[src/rtl/rr_grant_arbiter8.sv]
// -----------------------------------------------------------------------------
// rr_grant_arbiter8
//
// Round-robin arbiter for eight requesters. It produces a registered 3-bit
// grant index plus a valid flag. The index feeds a downstream 3-to-8 one-hot
// decoder. A rotating priority pointer provides fairness. A hold limit
// (MAX_HOLD cycles) revokes a grant that is held too long.
//
// Parameters
//   MAX_HOLD     maximum consecutive cycles one grant may stay valid (1..255)
//
// Ports
//   clk          single clock, rising-edge
//   rst_n        asynchronous active-low reset
//   req_i[7:0]   request vector, bit k = requester k
//   done_i       current holder releases; only looked at while granted
//   gnt_idx_o    registered index of the granted requester
//   gnt_valid_o  registered; gnt_idx_o is a live grant
//   timeout_o    one-cycle pulse after a grant is revoked by the hold limit
//
// State  | meaning
// -------+-----------------------------------------------------------------
// IDLE   | no grant; arbitrate req_i from ptr each cycle
// BUSY   | grant live; gnt_idx frozen, hold counter running
// -----------------------------------------------------------------------------
module rr_grant_arbiter8 #(
  parameter int unsigned MAX_HOLD = 16
) (
  input  logic       clk,
  input  logic       rst_n,
  input  logic [7:0] req_i,
  input  logic       done_i,
  output logic [2:0] gnt_idx_o,
  output logic       gnt_valid_o,
  output logic       timeout_o
);

  typedef enum logic {
    IDLE = 1'b0,
    BUSY = 1'b1
  } state_e;

  localparam logic [7:0] HOLD_MAX  = 8'(MAX_HOLD);
  localparam logic [7:0] HOLD_LAST = 8'(MAX_HOLD - 1);

  state_e     state_q,     state_d;
  logic [2:0] ptr_q,       ptr_d;
  logic [7:0] hold_cnt_q,  hold_cnt_d;
  logic [2:0] gnt_idx_q,   gnt_idx_d;
  logic       gnt_valid_q, gnt_valid_d;
  logic       timeout_q,   timeout_d;

  logic [2:0] pick_idx;
  logic       holder_req;
  logic       hold_last;

  // First set bit scanning base, base+1, ..., base+7 (mod 8).
  function automatic logic [2:0] rr_pick(input logic [7:0] req,
                                         input logic [2:0] base);
    logic [2:0] idx;
    logic       hit;
    rr_pick = base;
    hit     = 1'b0;
    for (int i = 0; i < 8; i++) begin
      idx = base + 3'(i);
      if (!hit && req[idx]) begin
        rr_pick = idx;
        hit     = 1'b1;
      end
    end
  endfunction

  assign pick_idx   = rr_pick(req_i, ptr_q);
  assign holder_req = req_i[gnt_idx_q];
  assign hold_last  = (hold_cnt_q == HOLD_LAST);

  always_comb begin
    state_d     = state_q;
    ptr_d       = ptr_q;
    hold_cnt_d  = hold_cnt_q;
    gnt_idx_d   = gnt_idx_q;
    gnt_valid_d = gnt_valid_q;
    timeout_d   = 1'b0;

    unique case (state_q)
      IDLE: begin
        gnt_valid_d = 1'b0;
        if (req_i != 8'd0) begin
          gnt_idx_d   = pick_idx;
          gnt_valid_d = 1'b1;
          hold_cnt_d  = 8'd0;
          state_d     = BUSY;
        end
      end

      BUSY: begin
        if (hold_cnt_q != HOLD_MAX) begin
          hold_cnt_d = hold_cnt_q + 8'd1;
        end
        // Release causes in priority order: done, request dropped, hold limit.
        // Only the hold limit, when it is the winning cause, raises timeout.
        if (done_i || !holder_req || hold_last) begin
          ptr_d       = gnt_idx_q + 3'd1;
          gnt_valid_d = 1'b0;
          state_d     = IDLE;
          timeout_d   = !done_i && holder_req && hold_last;
        end
      end

      default: begin
        state_d     = IDLE;
        gnt_valid_d = 1'b0;
      end
    endcase
  end

  always_ff @(posedge clk or negedge rst_n) begin
    if (!rst_n) begin
      state_q     <= IDLE;
      ptr_q       <= 3'd0;
      hold_cnt_q  <= 8'd0;
      gnt_idx_q   <= 3'd0;
      gnt_valid_q <= 1'b0;
      timeout_q   <= 1'b0;
    end else begin
      state_q     <= state_d;
      ptr_q       <= ptr_d;
      hold_cnt_q  <= hold_cnt_d;
      gnt_idx_q   <= gnt_idx_d;
      gnt_valid_q <= gnt_valid_d;
      timeout_q   <= timeout_d;
    end
  end

  assign gnt_idx_o   = gnt_idx_q;
  assign gnt_valid_o = gnt_valid_q;
  assign timeout_o   = timeout_q;

endmodule

[config.mk]
export PLATFORM = asap7
export DESIGN_NAME = rr_grant_arbiter8
export DESIGN_NICKNAME = d
export VERILOG_FILES = /design/src/rtl/rr_grant_arbiter8.sv
export SDC_FILE = /design/constraint.sdc
export NUM_CORES = 1
export LEC_CHECK = 0
export BUFFER_PORTS_ARGS = -buffer_cell BUFx2_ASAP7_75t_R
export CAP_MARGIN = 20
export CORE_MARGIN = 2
export CORE_UTILIZATION = 30
export CORNER = TC
export CTS_CLUSTER_SIZE = 25
export DETAILED_ROUTE_END_ITERATION = 10
export MAX_ROUTING_LAYER = M5
export PLACE_DENSITY = 0.46
export SYNTH_ARGS = -nofsm -noshare
export SYNTH_HDL_FRONTEND = slang
export SYNTH_SLANG_ARGS = --single-unit
[constraint.sdc]
# times in ps, capacitances in fF
create_clock -name clk -period 410 [get_ports clk]
set_input_delay 41 -clock clk [delete_from_list [all_inputs] [get_ports clk]]
set_output_delay 41 -clock clk [all_outputs]
set_load 3 [all_outputs]
==> results of run 1 <==
power by group:
group	switching, uW	leakage (uW)	internal (uW)
combinational	252	0.0165	228
clock	15.5	0.000273	9.97
sequential	24.9	0.00279	69.2
synth_stat cells (2+ instances only):
library cell | number | share of area, %
OA211x2 | 19 | 8.6
XNOR2x1 | 4 | 2.7
NAND2x1 | 25 | 8.4
AND2x2 | 2 | 0.68
AND5x1 | 2 | 0.90
OA21x2 | 12 | 4.7
BUFx2 | 2 | 0.56
AO32x1 | 2 | 0.90
BUFx6f | 2 | 1.1
AND4x1 | 2 | 0.79
AND3x1 | 13 | 4.4
OAI21x1 | 8 | 3.6
DFFASRHQNx1 | 17 | 25
AND4x2 | 4 | 1.8
BUFx12f | 2 | 2.0
OR3x1 | 20 | 6.8
OR2x2 | 6 | 2.0
AO21x1 | 10 | 3.4
XNOR2x2 | 3 | 1.9
AOI21x1 | 4 | 1.8
AOI211x1 | 2 | 1.4
NOR2x1 | 7 | 2.4
INVx1 | 25 | 4.2
BUFx3 | 2 | 0.68
XOR2x2 | 2 | 1.2
what timing repair did:
action                                 in CTS  in global routing
gates resized for setup                     0                  0
setup buffers                               0                  0
hold buffers                                1                  0
endpoints found under the hold margin       6                  0
sequential cells by signal (all words and copies together), names as in the netlist:
register and cells:
hold_cnt_q 8, state_q 1, ptr_q 3, gnt_idx_o 3
gnt_valid_o 1, timeout_o 1
worst register-to-register path, stage delays in order (launching register included):
cell and delay (ps):
DFFASRHQNx1 76, BUFx6f 36, NAND2x1 27, OA211x2 30
OR3x1 22, AND4x2 56, AND4x2 49, AND3x1 28
OA31x2 27, AO211x2 24
area by class of cell:
class	count	area [um^2]	share of cell area [%]
repair buffers	23	1.84	6.22
well taps	66	1.92	6.52
multi-input cells	159	17.1	58.0
flip-flops and latches	17	6.44	21.8
clock buffers	4	0.292	0.988
inverters	26	1.15	3.90
tie cells	17	0.744	2.52
stage by stage:
step	total power, uW	setup slack (ps)
5_1_grt	628	11.2
2_1_floorplan	538	44.9
6_report	599	20.0
3_5_place_dp	575	30.9
4_1_cts	601	23.5
3_3_place_gp	580	33.7
worst paths after layout:
| check | from | end | depth (start not counted) |
|---|---|---|---|
| min | rst_n | hold_cnt_q[4] | 2 |
| max in group asynchronous | rst_n | hold_cnt_q[3] | 2 |
| max reg2reg | ptr_q[1] | gnt_idx_o[1] | 9 |
| min reg2reg | gnt_idx_o[2] | gnt_idx_o[2] | 1 |
| max | ptr_q[1] | gnt_idx_o[1] | 9 |
| min in group clk | done_i | state_q | 4 |
routing by layer:
layer,share of wire [%],GRT usage (%),up-vias
M5,1.8,0.681,0
M1,-,-,799
M3,45,7.07,81
M7,0,-,-
M2,46,9.45,1113
M4,7.0,1.20,8
M6,0,-,0
kinds of logic (layout without fill, tap and decap cells):
group                     count (synthesis)  in the layout  synth area share (%)
DFF                                      17             17                  24.9
and+or+nand+nor                          87             87                  31.9
AOI/OAI and AO/OA                        63             63                  28.5
other                                     1             17                 0.169
buffers and inverters                    34             53                  8.84
xor gates and xnor gates                  9              9                  5.80
placed cells by master (no fill, tap or decap), types with 2 or more instances in the layout:
cell         count
INVx1           25
AND2x2           2
TIEHIx1         17
AND3x1          13
AOI21x1          4
AND5x1           2
XNOR2x1          4
OR3x1           20
AO32x1           2
XNOR2x2          3
BUFx3            6
AND4x2           4
NOR2x1           7
OR2x2            6
OA21x2          12
AOI211x1         2
AND4x1           2
OA211x2         19
NAND2x1         25
OAI21x1          8
BUFx2           20
AO21x1          10
DFFASRHQNx1     17
XOR2x2           2
==> out/summary.md, run 1 <==
TritonCTS built the clock tree. The sort of element at the start of the critical path was a flop. For this run, the detailed router's first-pass iteration total came to 4. The worst-case headroom to the max-slew limit is 63.2%.

The worst hold path belongs to the class input pin to asynchronous set/reset pin. The final route contains 2001 vias. The tools report the number of fill cells as 449. On the worst path, the slowest cell contributes a delay of 76 ps. The die is 13.3 um tall. Across the run, the number of max-cap violations was 0. Once the floorplan was initialized, standard cells occupied 31.5% of the core. The worst path uses 95.1% of the clock period.

The register bit count reported by yosys works out to 17. In this run, distinct cell masters in the synthesized netlist total 39. The most numerous cell type found on the critical path is AND4x2.

The run gives 1816 as the via count of the first global-routing pass. For the M3 wire length, the log shows 250 um. The tools report the root buffer cell as BUFx2. Largest net degree at the start of global routing: 27. The die covers 177 um^2. Counting flops with an async set or reset pin after synthesis yields a share of 100%.

The measured slew at the worst slew-check pin works out to 118 ps. The maximum buffer depth of the clock tree is 2, and the number of slew-limit violations in the final report is 0. The die is 13.3 um wide. Detailed-route wire length per cell: 1.78 um. The number of levels in the clock H-tree came out at 1.

Derived from the worst setup path, the maximum achievable clock frequency is 2.56 GHz. In this run the core area contains 33 standard-cell rows. In this run the power density over the cells is 20300 mW/mm^2. The worst setup path is captured at a flop. Grouping stages by cell kind, the critical path spends the most delay in simple AND/OR/NAND/NOR gates. The run gives 20 ps as the setup slack of the worst register-to-register path.

Setup repair after global routing left no endpoint under its margin. Cells fill 35.9% of the core in the end. The final-stage net count was 258; the total placed instance area was 29.2 um^2.

The area of all placed cells without fillers is 29.5 um^2. The worst clock skew on the final layout is 3.79 ps. Global routing used 4.93% of the available tracks. The data arrival at the endpoint of the critical path came out at 419 ps. The number of buffers inserted by port buffering is 15, and the final critical path time including I/O delays and setup is 390 ps. Final hold violation count: 0. For this design the static power due to leakage is 0.0196 uW. The area growth from synthesis to final layout was 14.0%; the peak supply drop was 0.00340 V.

The logs give 16 for the total I/O pin count and 307 for the instance count after placement with tap cells included. Global route total overflow: 0. The remaining antenna violation count after routing is 0. The total negative slack for setup checks came out at 0 ps. The region available for standard cell placement spans 82.3 um^2. The CTS sink count was 17. The run gives 898 um as the global-route wire length before repair.

In the detailed route, the total length drawn on M4 is 39 um. For this run, the leading register cell type out of synthesis is DFFASRHQNx1. For the clock buffer count from CTS, the log shows 3. Total number of yosys warnings: 1. The highest-delay cell along the critical path was DFFASRHQNx1. Setup violations remaining at the end of the flow were counted as 0. The total standard cell area after synthesis was 25.9 um^2.

At the worst endpoint, the required time is 439 ps. 0 antenna diodes ended up in the layout. The number of DRC markers in iteration 0 was 70; the DRC violation count after routing was 0.

On the final layout, the worst hold slack is 13.9 ps. After detailed routing, the wire length on M2 is 253 um. The via density per instance came out at 6.41. After the flow finishes, the layout carries non-filler instances totaling 312.

The routability congestion estimate came out at 0.604. The routed design has 554 um of wire. The sequential cell area fraction in the yosys report is 24.9%, and the clock latency of the later-clocked register in the worst-skew pair is 45 ps. Traced cell by cell, the critical path runs through BUFx6f -> NAND2x1 -> OA211x2 -> OR3x1 -> AND4x2 -> AND4x2 -> AND3x1 -> OA31x2 -> AO211x2.

The average instance area after synthesis was 0.123 um^2. In the final layout, the share of cells above drive strength 1 is 32.9%. Highest net fanout along the worst path: 26.

The wire-length estimate of the detail-placed layout is 455 um. After clock tree synthesis, the clock-pin slew on the worst setup and hold paths is 30 ps. The run finished with clean final reports. The number of buffer and inverter instances along the worst setup path is 1. The category of the most critical setup path was flop to flop.

The gate count after technology mapping is 211.
No activity file was read; power rests on OpenSTA's default activity.
==> run 2, diff against run 1 <==
--- a/config.mk
+++ b/config.mk
@@ -7,13 +7,15 @@
 export LEC_CHECK = 0
 export BUFFER_PORTS_ARGS = -buffer_cell BUFx2_ASAP7_75t_R
 export CAP_MARGIN = 20
+export CELL_PAD_IN_SITES_DETAIL_PLACEMENT = 1
+export CELL_PAD_IN_SITES_GLOBAL_PLACEMENT = 1
 export CORE_MARGIN = 2
 export CORE_UTILIZATION = 30
 export CORNER = TC
 export CTS_CLUSTER_SIZE = 25
 export DETAILED_ROUTE_END_ITERATION = 10
 export MAX_ROUTING_LAYER = M5
-export PLACE_DENSITY = 0.46
+export PLACE_DENSITY = 0.55
 export SYNTH_ARGS = -nofsm -noshare
 export SYNTH_HDL_FRONTEND = slang
 export SYNTH_SLANG_ARGS = --single-unit
==> out/summary.md, run 2 (synthesis results as in run 1) <==
The highest net fanout along the worst path was 27 (+3.8%). The element type at the critical path end was a flop. Walking the worst path, the cells encountered are BUFx6f -> NAND2x1 -> OA211x2 -> OR3x1 -> AND4x2 -> AND4x2 -> AND3x1 -> OA31x2 -> AO211x2. The delay of the slowest cell on the worst path is 78 ps (+2 ps), and the final critical path time including I/O delays and setup is 393 ps (+3.37 ps).

The logs give 423 ps (+4 ps) for the data arrival at the endpoint of the critical path and 0 (unchanged) for the final hold violation count. The run gives 257 (-0.39%) as the final-stage net count. The DRC violation count after routing was 0 (unchanged).

The tools report the root buffer cell as BUFx2. The CTS sink count was 17 (unchanged); the portion of total power attributed to combinational logic was 78.9% (-1.2 points). For the total via count in the routed design, the log shows 1908 (-4.6%). The number of buffer and inverter instances along the worst setup path came out at 1 (unchanged).

The logs give 0 (unchanged) for the number of slew-limit violations in the final report and 5.6% (+1.4 points) for the part of the power in the clock network. The measured slew at the worst slew-check pin is 119 ps (+1.51 ps), and the initial cell density of the core is 31.5% (unchanged). For the routability congestion estimate, the log shows 0.613 (+1.6%). For the fmax, the log shows 2.54 GHz (-0.86%). Total routing usage reported by global routing: 5.20% (+0.27 points). The run gives 82.3 um^2 (unchanged) as the area of the placeable core. Clock buffer count from CTS: 3 (unchanged). The run gives 62.7% (-0.47 points) as the worst-case headroom to the max-slew limit. The run gives 47 um (+21%) as the wire length on M4. The tools report the via count of the first global-routing pass as 1807 (-0.50%). The tightest min-delay check is of the input pin to asynchronous set/reset pin type. The first-pass iteration count of the detailed router was 4 (unchanged). TritonCTS built the clock tree. The flow ran to the end, and the final reports show no timing, DRC or antenna violations. The number of levels in the clock H-tree came out at 1 (unchanged).

The category of the most critical setup path is flop to flop. The tools report the final core utilization as 36.0% (+0.12 points). The number of setup buffers added after CTS was 0 (unchanged); the total routed wirelength was 575 um (+3.8%).

The run gives 306 (-0.33%) as the instance count after placement with tap cells included. The cell family contributing the most delay on the critical path is simple AND/OR/NAND/NOR gates. The sequential cell fraction of total power is 15.4% (-0.3 points). The run gives 16 (unchanged) as the total I/O pin count. The leakage power figure was 0.0198 uW (+1.2%); the global-route wire length before repair was 934 um (+4.0%).

The most common cell type on the critical path was AND4x2. Detailed-route wire length per cell: 1.85 um (+4.1%). The placement row count is 33 (unchanged).

The via density per instance is 6.14 (-4.3%), and the number of max-cap violations is 0 (unchanged). The logs give 177 um^2 (unchanged) for the die area and 29.1 um^2 (-0.10%) for the total placed instance area. The ratio of total power to cell area came out at 20500 mW/mm^2 (+0.98%). The die extent in x works out to 13.3 um (unchanged).

The required time of the worst setup path came out at 439 ps (about the same). The switching portion of total power was 48.2% (-0.56 points); the global route total overflow was 0 (unchanged). The M3 wire length is 248 um (-0.80%), and the worst clock skew on the final layout is 5.32 ps (+1.53 ps). The area growth from synthesis to final layout is 14.3%.

The area of all placed cells without fillers came out at 29.6 um^2 (+0.35%). Setup repair after global routing left no endpoint under its margin. The placed wire-length estimate was 475 um (+4.4%).

The maximum buffer depth of the clock tree came out at 2 (unchanged). The M2 routed wirelength after detailed routing was 268 um (+5.9%); the number of DRC markers in iteration 0 was 92 (+31%). Total net switching power: 293 uW (+0.16%). For the clock latency of the later-clocked register in the worst-skew pair, the log shows 47 ps (+2 ps).

The clock slew at the register clock pins of the worst setup and hold paths is 34 ps (+3 ps). The tools report the largest net degree at the start of global routing as 28 (+3.7%). Total negative slack for setup checks: 0 ps (unchanged).

In the layout the commonest cells are INVx1 (25), NAND2x1 (25), OR3x1 (20). The non-filler instance count after layout came out at 311 (-0.32%). The peak supply drop came out at 0.00334 V (-1.8%). The flip-flop count of the largest register after layout was 8 (unchanged). The slowest stage of the critical path belongs to the cell DFFASRHQNx1. Setup violation total in the final timing report: 0 (unchanged). The number of buffers inserted by port buffering was 15 (unchanged). Largest register by flop count: hold_cnt_q. The run gives 0 (unchanged) as the remaining antenna violation count after routing. The share of the clock period used by the worst path works out to 95.9% (+0.82 points). The fraction of final layout cells sized beyond drive strength 1 came out at 32.7% (-0.27 points). STA classifies the critical path startpoint as a flop.

The die height is 13.3 um (unchanged), and the number of antenna cells inserted is 0 (unchanged). For the internal power component, the log shows 314 uW (+2.4%).
[run 2: cell types whose count changed in the layout (fill, tap and decap cells not counted)]
cell,previous run,this run
BUFx2,20,19
BUFx10,0,1
BUFx3,6,4
BUFx6f,1,2
[run 2: power groups by stage]
stage          Combinational, uW  Clock [uW]  Sequential [uW]
2_1_floorplan                446           0             92.3
3_3_place_gp                 486           0             95.6
3_5_place_dp                 482           0             95.7
4_1_cts                      482        34.9             94.1
5_1_grt                      505        36.5             96.1
6_report                     479        34.3             93.8
[run 2: stage by stage]
stage | setup WS [ps] | hold WS, ps | power (uW)
after floorplan | 44.9 | 19.8 | 538
after global placement | 33.1 | 54.9 | 581
final | 16.7 | 13.1 | 607
after CTS | 19.7 | 12.8 | 612
after detailed placement | 29.5 | 55.3 | 577
after global routing | 7.21 | 12.8 | 638
[run 2: what timing repair did]
item	4_1_cts	5_1_grt
gates resized for setup	0	0
hold endpoints to repair	10	0
hold buffers	1	0
setup endpoints to repair	0	0
[run 2: layout make-up]
| type | instances | area, um^2 |
|---|---|---|
| Fill cell | 526 | 52.6 |
| Multi-Input combinational cell | 159 | 17.1 |
| Sequential cell | 17 | 6.44 |
| Tap cell | 66 | 1.92 |
| Timing Repair Buffer | 22 | 1.81 |
| Inverter | 26 | 1.15 |
| Tie cell | 17 | 0.744 |
| Clock buffer | 4 | 0.423 |
[run 2: path summary, 6_finish.rpt]
path                       slack (ps)  cells after the start         start            end
max reg2reg                        17                      9      ptr_q[1]   gnt_idx_o[1]
min reg2reg                        64                      1  gnt_idx_o[2]   gnt_idx_o[2]
max in group asynchronous         374                      2         rst_n      timeout_o
min in group clk                   38                      4        done_i        state_q
max                                17                      9      ptr_q[1]   gnt_idx_o[1]
min                                13                      2         rst_n  hold_cnt_q[4]
[run 2: metal layers]
metal / vias up / global-route usage [%] / share of wire (%)
M7: - / - / 0
M6: 0 / - / 0
M5: 0 / 0.794 / 1.9
M2: 1041 / 10.1 / 47
M3: 65 / 6.94 / 43
M1: 794 / - / -
M4: 8 / 1.71 / 8.2
==> run 3, diff against run 2 <==
--- a/config.mk
+++ b/config.mk
@@ -12,6 +12,7 @@
 export CORE_MARGIN = 2
 export CORE_UTILIZATION = 30
 export CORNER = TC
+export CTS_BUF_LIST = BUFx4_ASAP7_75t_R BUFx8_ASAP7_75t_R
 export CTS_CLUSTER_SIZE = 25
 export DETAILED_ROUTE_END_ITERATION = 10
 export MAX_ROUTING_LAYER = M5
==> out/summary.md, run 3 (synthesis results as in run 1) <==
The run finished with clean final reports. The number of DRC markers in iteration 0 was 89 (-3.3%); the setup violation total in the final timing report was 0 (unchanged). The final hold slack came out at 11.2 ps (-1.94 ps). The area growth from synthesis to final layout is 14.1%, and the die extent in x is 13.3 um (unchanged).

The DRC violation count after routing was 0 (unchanged). The die area came out at 177 um^2 (unchanged). The initial cell density of the core was 31.5% (unchanged).

Wire length on M4: 50 um (+6.4%). Largest register by flop count: hold_cnt_q. For the number of max-cap violations, the log shows 0 (unchanged). Setup repair after global routing left no endpoint under its margin. The library cells used most frequently in the layout, excluding fill and tap cells, are INVx1 (25), NAND2x1 (25), OR3x1 (20). The worst hold path belongs to the class input pin to asynchronous set/reset pin.

The clock slew at the register clock pins of the worst setup and hold paths was 22 ps (-12 ps); the sequential cell fraction of total power was 15.6% (+0.2 points). For the clock latency of the later-clocked register in the worst-skew pair, the log shows 52 ps (+5 ps). For the area of all placed cells without fillers, the log shows 29.6 um^2 (-0.20%). Switching portion of total power: 48.5% (+0.30 points). Startpoint of the lowest-slack register-to-register path: ptr_q[1].

TritonCTS built the clock tree. The tools report the total net switching power as 293 uW (about the same). The logs give 62.3% (-0.39 points) for the worst-case headroom to the max-slew limit and 17 (unchanged) for the CTS sink count. The run gives 257 (unchanged) as the final-stage net count. The tools report the setup slack after layout as 20.4 ps (+3.77 ps).

The logs give 0.00334 V (about the same) for the peak supply drop and 79.4% (+0.5 points) for the portion of total power attributed to combinational logic. The total negative slack for setup checks came out at 0 ps (unchanged). The placement row count came out at 33 (unchanged).

Final hold violation count: 0 (unchanged). The tree is rooted in a BUFx4. The die height came out at 13.3 um (unchanged). The number of setup buffers added after CTS is 0 (unchanged). The tools report the first-pass iteration count of the detailed router as 4 (unchanged). The worst clock skew on the final layout came out at 3.39 ps (-1.93 ps).

Tracing the worst setup path back leads to its startpoint at ptr_q[1]. For the placement-stage worst setup slack, the log shows 29.5 ps (unchanged). The fmax was 2.57 GHz (+0.97%); the M3 wire length was 248 um (unchanged). The share of the clock period used by the worst path was 95.0% (-0.92 points).

The part of the power in the clock network is 5.0% (-0.6 points), and the maximum buffer depth of the clock tree is 2 (unchanged). The global route total overflow was 0 (unchanged); the final critical path time including I/O delays and setup was 390 ps (-3.77 ps). The number of slew-limit violations in the final report was 0 (unchanged). The run gives 0 (unchanged) as the remaining antenna violation count after routing.

The run gives 0.0197 uW (-0.52%) as the leakage power figure. The tools report the required time of the worst setup path as 444 ps (+5 ps). The flip-flop count of the largest register after layout was 8 (unchanged); the total routing usage reported by global routing was 5.20% (unchanged). The largest net degree at the start of global routing was 28 (unchanged). The measured slew at the worst slew-check pin came out at 121 ps (+1.26 ps).

Highest net fanout along the worst path: 27 (unchanged). The logs give 575 um (unchanged) for the total routed wirelength and 424 ps (about the same) for the data arrival at the endpoint of the critical path. Number of fill cells: 522 (-0.76%). The fraction of final layout cells sized beyond drive strength 1 is 32.7% (unchanged), and the via count of the first global-routing pass is 1811 (+0.22%). The critical path is of the flop to flop type. The run gives 3 (unchanged) as the clock buffer count from CTS.

The worst setup path is captured at a flop. Detailed-route wire length per cell: 1.85 um (unchanged). The logs give 311 uW (-1.1%) for the internal power component and 16 (unchanged) for the total I/O pin count.

The total placed instance area came out at 29.1 um^2 (unchanged). The routability congestion estimate is 0.613 (unchanged). The total via count in the routed design was 1906 (-0.10%); the M2 routed wirelength after detailed routing was 265 um (-1.1%). The tools report the number of levels in the clock H-tree as 1 (unchanged). The number of antenna cells inserted is 0 (unchanged), and the via density per instance is 6.13 (-0.10%).

The number of buffers inserted by port buffering came out at 15 (unchanged). The ratio of total power to cell area was 20400 mW/mm^2 (-0.37%). The worst setup path is launched from a flop. The global-route wire length before repair is 934 um (unchanged). The logs give 475 um (unchanged) for the placed wire-length estimate and 82.3 um^2 (unchanged) for the area of the placeable core. Final core utilization: 35.9% (-0.071 points).
-- run 3: cell count changes in the layout (fill, tap and decap cells not counted), sizes merged --
cell	before	now
INV	26	27
BUF	26	25
-- run 3: area by class of cell --
cell class,instances,area [um^2],area share (%)
multi-input combinational,159,17.1,57.9
sequential,17,6.44,21.8
tap,66,1.92,6.51
timing repair buffer,22,1.81,6.11
inverter,26,1.15,3.90
tie,17,0.744,2.51
clock buffer,3,0.306,1.04
clock inverter,1,0.0583,0.197
-- run 3: metal layers --
metal / share of wire, % / global-route usage [%]
M2: 46 / 10.1
M3: 43 / 6.94
M4: 8.7 / 1.71
M5: 1.9 / 0.794
M6: 0 / -
M7: 0 / -
-- run 3: repair_timing --
| item | 4_1_cts | 5_1_grt |
|---|---|---|
| hold buffers | 1 | 0 |
| resized for setup | 0 | 0 |
| endpoints found under the hold margin | 17 | 0 |
| endpoints found under the setup margin | 0 | 0 |
-- run 3: power groups by stage --
stage / clock network [uW] / logic [uW] / registers (uW)
2_1_floorplan: 0 / 446 / 92.3
5_1_grt: 32.6 / 505 / 96.4
6_report: 30.4 / 479 / 94.2
3_3_place_gp: 0 / 486 / 95.6
3_5_place_dp: 0 / 482 / 95.7
4_1_cts: 31.2 / 482 / 94.4
-- run 3: worst paths after layout --
kind | end | slack (ps) | cells after the start
min reg2reg | gnt_idx_o[2] | 64 | 1
max in group asynchronous | hold_cnt_q[3] | 379 | 2
min in group clk | state_q | 37 | 4
min | hold_cnt_q[4] | 11 | 2
max | gnt_idx_o[1] | 20 | 9
max reg2reg | gnt_idx_o[1] | 20 | 9
-- run 3: critical path, cell delays in order (launching register included) --
cell and delay (ps):
DFFASRHQNx1 75, BUFx6f 38, NAND2x1 22, OA211x2 31
OR3x1 21, AND4x2 56, AND4x2 47, AND3x1 28
OA31x2 27, AO211x2 23
-- run 3: stage by stage --
| step | power, uW | instances |
|---|---|---|
| floorplan | 538 | 227 |
| global placement | 581 | 306 |
| detailed placement | 577 | 306 |
| CTS | 608 | 311 |
| global route | 634 | 311 |
| finish | 604 | 311 |
